[config.mk]
export PLATFORM = asap7
export DESIGN_NAME = irq_trigger_gen
export DESIGN_NICKNAME = d
export VERILOG_FILES = /design/src/rtl/irq_trig_pkg.sv /design/src/rtl/irq_trig_match.sv /design/src/rtl/irq_trigger_gen.sv
export SDC_FILE = /design/constraint.sdc
export NUM_CORES = 2
export LEC_CHECK = 0
export ABC_AREA = 0
export CORE_ASPECT_RATIO = 1.2
export CORE_MARGIN = 1.2
export CORE_UTILIZATION = 45
export CORNER = WC
export DETAILED_ROUTE_END_ITERATION = 10
export DONT_BUFFER_PORTS = 1
export SLEW_MARGIN = 20
export SYNTH_ARGS = -nofsm -noshare
export SYNTH_HDL_FRONTEND = slang
export SYNTH_SLANG_ARGS = --single-unit
[constraint.sdc]
# times in ps, capacitances in fF
create_clock -name clk -period 1400 [get_ports clk]
set_clock_uncertainty 15 [all_clocks]
set_input_delay 210 -clock clk [delete_from_list [all_inputs] [get_ports clk]]
set_output_delay 210 -clock clk [all_outputs]
set_load 10 [all_outputs]
[src/rtl/irq_trig_pkg.sv]
// rtl/irq_trig_pkg.sv - shared types and defaults for the address-triggered IRQ generator
package irq_trig_pkg;

  localparam int ADDR_W_DEF    = 32;
  localparam int N_ENTRIES_DEF = 32;
  localparam int N_CH_DEF      = 6;
  localparam int CNT_W_DEF     = 8;

  // Select-field width that stays legal for a single-element range.
  function automatic int sel_w(input int n);
    return (n > 1) ? $clog2(n) : 1;
  endfunction

  typedef enum logic [1:0] {
    ST_IDLE   = 2'd0,
    ST_WAIT   = 2'd1,
    ST_ASSERT = 2'd2
  } trig_state_t;

  // Trigger entry in the default configuration.
  typedef struct packed {
    logic                        armed;
    logic [ADDR_W_DEF-1:0]       addr;
    logic [CNT_W_DEF-1:0]        delay;
    logic [CNT_W_DEF-1:0]        width;
    logic [sel_w(N_CH_DEF)-1:0]  ch;
  } trig_entry_t;

endpackage

[src/rtl/irq_trig_match.sv]
// rtl/irq_trig_match.sv - parallel address compare of all armed entries, lowest index wins
module irq_trig_match
  import irq_trig_pkg::*;
#(
  parameter int ADDR_W    = ADDR_W_DEF,
  parameter int N_ENTRIES = N_ENTRIES_DEF,
  parameter int IDX_W     = sel_w(N_ENTRIES_DEF)
) (
  input  logic [N_ENTRIES-1:0] i_armed,
  input  logic [ADDR_W-1:0]    i_tab_addr [N_ENTRIES],
  input  logic [ADDR_W-1:0]    i_addr,
  output logic                 o_hit,
  output logic [IDX_W-1:0]     o_idx
);

  // Scanning downward lets the lowest matching index overwrite the rest.
  always_comb begin
    o_hit = 1'b0;
    o_idx = '0;
    for (int i = N_ENTRIES - 1; i >= 0; i--) begin
      if (i_armed[i] && (i_tab_addr[i] == i_addr)) begin
        o_hit = 1'b1;
        o_idx = IDX_W'(i);
      end
    end
  end

endmodule

[src/rtl/irq_trigger_gen.sv]
// rtl/irq_trigger_gen.sv - address-match trigger table driving delayed, timed IRQ pulses
// IRQ_TRIG_ACK_EN adds the irq_ack input that ends an assertion early.
module irq_trigger_gen
  import irq_trig_pkg::*;
#(
  parameter int  ADDR_W    = ADDR_W_DEF,
  parameter int  N_ENTRIES = N_ENTRIES_DEF,
  parameter int  N_CH      = N_CH_DEF,
  parameter int  CNT_W     = CNT_W_DEF,
  localparam int IDX_W     = sel_w(N_ENTRIES),
  localparam int CH_W      = sel_w(N_CH)
) (
  input  logic              clk,
  input  logic              reset,
  input  logic              en,
  input  logic [ADDR_W-1:0] addr,
  input  logic              cfg_we,
  input  logic [IDX_W-1:0]  cfg_idx,
  input  logic [ADDR_W-1:0] cfg_addr,
  input  logic [CNT_W-1:0]  cfg_delay,
  input  logic [CNT_W-1:0]  cfg_width,
  input  logic [CH_W-1:0]   cfg_ch,
  input  logic              cfg_arm,
`ifdef IRQ_TRIG_ACK_EN
  input  logic              irq_ack,
`endif
  output logic [N_CH-1:0]   irq,
  output logic              busy,
  output logic              fire_pulse,
  output logic [IDX_W-1:0]  fire_idx
);

  logic [N_ENTRIES-1:0] r_armed;
  logic [ADDR_W-1:0]    r_tab_addr  [N_ENTRIES];
  logic [CNT_W-1:0]     r_tab_delay [N_ENTRIES];
  logic [CNT_W-1:0]     r_tab_width [N_ENTRIES];
  logic [CH_W-1:0]      r_tab_ch    [N_ENTRIES];

  trig_state_t          r_state;
  logic [CNT_W-1:0]     r_cnt;
  logic [CNT_W-1:0]     r_width;
  logic [CH_W-1:0]      r_ch;
  logic [N_CH-1:0]      r_irq;
  logic                 r_fire_pulse;
  logic [IDX_W-1:0]     r_fire_idx;

  logic                 w_hit;
  logic [IDX_W-1:0]     w_idx;
  logic                 w_ack;
  logic                 w_cfg_ok;
  logic [CH_W-1:0]      w_ch_sel;
  logic [N_CH-1:0]      w_ch_onehot;

`ifdef IRQ_TRIG_ACK_EN
  assign w_ack = irq_ack;
`else
  assign w_ack = 1'b0;
`endif

  assign w_cfg_ok = cfg_we && (int'(cfg_idx) < N_ENTRIES);

  irq_trig_match #(
    .ADDR_W    (ADDR_W),
    .N_ENTRIES (N_ENTRIES),
    .IDX_W     (IDX_W)
  ) u_match (
    .i_armed    (r_armed),
    .i_tab_addr (r_tab_addr),
    .i_addr     (addr),
    .o_hit      (w_hit),
    .o_idx      (w_idx)
  );

  // Zero-delay triggers raise irq straight from the table; delayed ones use the latched channel.
  assign w_ch_sel = (r_state == ST_IDLE) ? r_tab_ch[w_idx] : r_ch;

  always_comb begin
    w_ch_onehot = '0;
    for (int i = 0; i < N_CH; i++) begin
      w_ch_onehot[i] = (w_ch_sel == CH_W'(i));
    end
  end

  always_ff @(posedge clk) begin
    if (w_cfg_ok) begin
      r_tab_addr[cfg_idx]  <= cfg_addr;
      r_tab_delay[cfg_idx] <= cfg_delay;
      r_tab_width[cfg_idx] <= cfg_width;
      r_tab_ch[cfg_idx]    <= cfg_ch;
    end
  end

  always_ff @(posedge clk) begin
    r_fire_pulse <= 1'b0;
    if (reset) begin
      r_state    <= ST_IDLE;
      r_irq      <= '0;
      r_cnt      <= '0;
      r_width    <= '0;
      r_ch       <= '0;
      r_fire_idx <= '0;
      r_armed    <= '0;
    end else begin
      if (!en) begin
        r_state <= ST_IDLE;
        r_irq   <= '0;
        r_cnt   <= '0;
      end else begin
        case (r_state)
          ST_IDLE: begin
            if (w_hit) begin
              r_armed[w_idx] <= 1'b0;
              r_fire_pulse   <= 1'b1;
              r_fire_idx     <= w_idx;
              r_width        <= r_tab_width[w_idx];
              r_ch           <= r_tab_ch[w_idx];
              if (r_tab_delay[w_idx] == '0) begin
                r_state <= ST_ASSERT;
                r_irq   <= w_ch_onehot;
                r_cnt   <= r_tab_width[w_idx];
              end else begin
                r_state <= ST_WAIT;
                r_cnt   <= r_tab_delay[w_idx];
              end
            end
          end
          ST_WAIT: begin
            if (r_cnt == CNT_W'(1)) begin
              r_state <= ST_ASSERT;
              r_irq   <= w_ch_onehot;
              r_cnt   <= r_width;
            end else begin
              r_cnt <= r_cnt - CNT_W'(1);
            end
          end
          ST_ASSERT: begin
            if (w_ack || (r_cnt == '0)) begin
              r_state <= ST_IDLE;
              r_irq   <= '0;
            end else begin
              r_cnt <= r_cnt - CNT_W'(1);
            end
          end
          default: begin
            r_state <= ST_IDLE;
            r_irq   <= '0;
          end
        endcase
      end
      // A table write lands after any same-edge disarm, so cfg_arm is what sticks.
      if (w_cfg_ok) begin
        r_armed[cfg_idx] <= cfg_arm;
      end
    end
  end

  assign irq        = r_irq;
  assign busy       = (r_state != ST_IDLE);
  assign fire_pulse = r_fire_pulse;
  assign fire_idx   = r_fire_idx;

endmodule
==> results.toml <==
[outcome]
outcome = "completed"

[power]
cellInternalPower_mw = 2.78
comb_power_share_pct = 21.5
swShare_pct = 24.5
p_per_area_nw_per_um2 = 3040
p_clk_share_pct = 29.7
ir_drop_mv = 1.51
seqPwrFrac_pct = 48.8
netSwitchingPower_mw = 0.908
power_leakage_nw = 13700

[setup_path]
worstPathCellList = "XNOR2x1, OR5x1, OR4x1, OR4x1, BUFx2, OA21x2, AND2x2, OR3x1, OA21x2, OAI21x1, BUFx2, BUFx2, AND3x1, AO21x1, OA211x2, AO21x1, OA211x2, AND4x1, AND4x2, BUFx2, NAND2x1, AO21x1, AOI221x1"
cp_slowest_cell = "AND4x2"
cp_max_fo = 47
cp-end-kind = "flip-flop"
crit_type = "input pin to flip-flop"
max_stage_delay_ps = 87
cpLargestDelayFamily = "simple AND/OR/NAND/NOR gates"
cp.arrival_ps = 1389
critical_path_buf_inv_count = 4
critPathRequiredTime_ps = 1495
startpoint_type = "input pin"
cpMostUsedCell = "BUFx2"

[timing]
fmax_mhz = 772
finalHoldViolCount = 0
tightest_slew_ps = 277
layout_min_cycle_time_ps = 1295
slew_headroom_pct = 13.5
period_share_pct = 92.5
rsz0062_at_grt = "false"
tns_ps = 0
finalSetupViolCount = 0
maxSlewViolCount = 0
layout_setup_ws_ps = 105

[floorplan]
die_h_um = 58.6
dieArea_um2 = 2890
core-area_um2 = 2610
fp.dieW_um = 49.2
io_pins = 106
num_rows = 207
initial_core_util_pct = 45.3

[place]
place_ws_ps = 6.38
numPortBuffers = 0
dpl.hpwl_um = 21600
place.gp.congestion = 0.605

[drt]
drtIter0Drc = 2173
dr.pass1.iters = 4
ant_nets = 0
wl_per_cell_um = 4.18
routed_wl_um = 37200
vias = 83600
drc = 0
viasPerCell = 9.39

[clocking]
cts_setup_buffers = 0
clock-sinks = 1697
cts_hold_buf = 0
cts-htree-levels = 3
cts_tree = "built"
cts_root_buffer = "BUFx16f"
clk_pin_slew_ps = 22
postCtsResizedCells = 0
clock_latency_ps = 154
cts_made_buffers = 96
clk_path_buf_depth = 3

[yosys]
yosys.area_share.simple_pct = 20.3
synth-xor-area-share_pct = 7.49
ys_seq_area_share_pct = 41.8
synthCells = 8754
synth-seq-cells = 1697
synth.distinct_cells = 46
synthAdderAreaFrac_pct = 0
synth-main-ff-cell = "DFFHQNx1"
async_reset_ff_share_pct = 0
yosysWarnings = 1
netlist_area_um2 = 1180
synth_comb_area_leader = "compound AO/OA/AOI/OAI gates"
synth_compound_area_share_pct = 24.5
syn_avg_cell_area_um2 = 0.135
syn_nets = 8847

[global_route]
grt_max_degree = 75
grt_pass1_wl_um = 50000
globalRoute.totalOverflow = 0
grt_use_total_pct = 14.8
grt_pass1_vias = 69000

[cells_and_area]
final_common_cell = "AO21x1"
antennaDiodeCount = 0
mostFrequentLayoutCells = "1934 x AO21x1, 1774 x NOR2x1, 1697 x DFFHQNx1"
drive_above_1_share_pct = 19.2
nNetsFinal = 8402
area_growth_pct = 3.06

[worst_hold_path]
hold_path.class = "input pin to flip-flop"

[run]
maxCapViolations = 0
## power groups by stage
stage	Clock (mW)	Sequential, mW	Combinational, mW
global placement	0	1.84	0.778
finish	1.10	1.81	0.795
global route	1.13	1.82	0.829
floorplan	0	1.81	0.773
detailed placement	0	1.84	0.783
CTS	1.10	1.81	0.788
## sequential cells by signal, summed over array words and instances, names as in the netlist
| name | count |
|---|---|
| r_tab_addr | 1024 |
| r_tab_delay | 256 |
| r_tab_width | 256 |
| r_tab_ch | 96 |
| r_armed | 32 |
| r_cnt | 8 |
| r_width | 8 |
| irq | 6 |
| fire_idx | 5 |
| r_ch | 3 |
| r_state | 2 |
| fire_pulse | 1 |
## worst reg2reg max path, stage delays in order, from the launching register on
cell and delay, ps:
DFFHQNx1 88, XNOR2x2 61, OR4x1 58, OR4x1 60
OR4x1 69, OR4x1 76, AND2x2 51, OA211x2 58
OA21x2 36, OAI21x1 43, BUFx2 62, BUFx2 78
AND3x1 53, AO21x1 26, OA211x2 38, AO21x1 24
OA211x2 49, AND4x1 58, AND4x2 87, BUFx2 63
NAND2x1 20, AO21x1 34, AOI221x1 23
## layer usage
layer,global-route usage [%],routed length (µm),vias up
M6,0.0192,6,2
M3,32.4,19000,5936
M7,0.0725,20,-
M4,3.29,4050,511
M5,2.19,765,4
M2,33.5,13400,48100
M1,-,-,29100
## cell type report
| type | instances | area, µm² |
|---|---|---|
| timing repair buffer | 262 | 26.1 |
| clock buffer | 152 | 53.2 |
| sequential | 1697 | 495 |
| clock inverter | 24 | 3.44 |
| fill | 12200 | 1390 |
| tap | 518 | 15.1 |
| inverter | 201 | 8.82 |
| multi-input combinational | 6051 | 620 |
## through the flow
step                power [mW]  cell area [µm²]  cells  hold WS, ps  util, %
floorplan                 2.58             1180   8754         76.1        -
CTS                       3.69             1220   8893         34.8     46.6
global placement          2.62             1160   8711         80.4     44.4
global route              3.79             1220   8905         27.5     46.7
finish                    3.71             1220   8905         38.6     46.7
detailed placement        2.62             1160   8717         81.0     44.4
## synthesized netlist by cell type, types with 3 or more instances
library cell	number	share of area (%)
NOR3x1	12	0.16
OA31x2	3	0.055
AO222x2	9	0.13
INVx1	200	0.74
XNOR2x2	457	6.2
AOI221x1	12	0.21
AO32x1	3	0.030
AOI211x1	11	0.16
OA22x2	104	1.3
OR4x1	179	1.5
BUFx6f	15	0.18
AND5x1	13	0.13
XOR2x2	94	1.3
DFFHQNx1	1697	42
OR5x1	95	0.94
AO21x1	1936	14
AO31x2	4	0.079
OAI21x1	31	0.31
OR3x1	142	1.0
OA222x2	21	0.31
AOI21x1	45	0.44
NOR2x1	1774	13
BUFx2	705	4.3
AND3x1	67	0.49
AO221x1	95	1.2
AOI22x1	12	0.15
AND2x2	162	1.2
OA211x2	76	0.75
AND4x1	46	0.40
OR2x2	40	0.30
OA21x2	173	1.5
AO211x2	6	0.12
OAI22x1	141	1.7
OA33x2	8	0.098
AO22x1	148	1.6
BUFx3	70	0.52
OA221x2	3	0.059
NAND2x1	116	0.86
NAND3x1	8	0.11
BUFx4f	13	0.13
## cells by family (layout without fill, tap and decap cells)
logic type                Yosys count  in the layout
DFF                              1697           1697
buffers and inverters            1006            639
and+or+nand+nor                  2656           2656
xor gates and xnor gates          553            553
AOI/OAI and AO/OA                2842           2842
## path summary, 6_finish.rpt
check | from | end | slack (ps) | depth (start not counted)
setup / recovery | addr[18] | r_cnt[7] | 105 | 23
hold / removal | reset | r_ch[2] | 39 | 1
setup reg to reg | r_tab_addr[581] | r_cnt[7] | 133 | 22
hold reg to reg | r_armed[11] | r_armed[11] | 84 | 2
No activity file was read; power rests on OpenSTA's default activity.
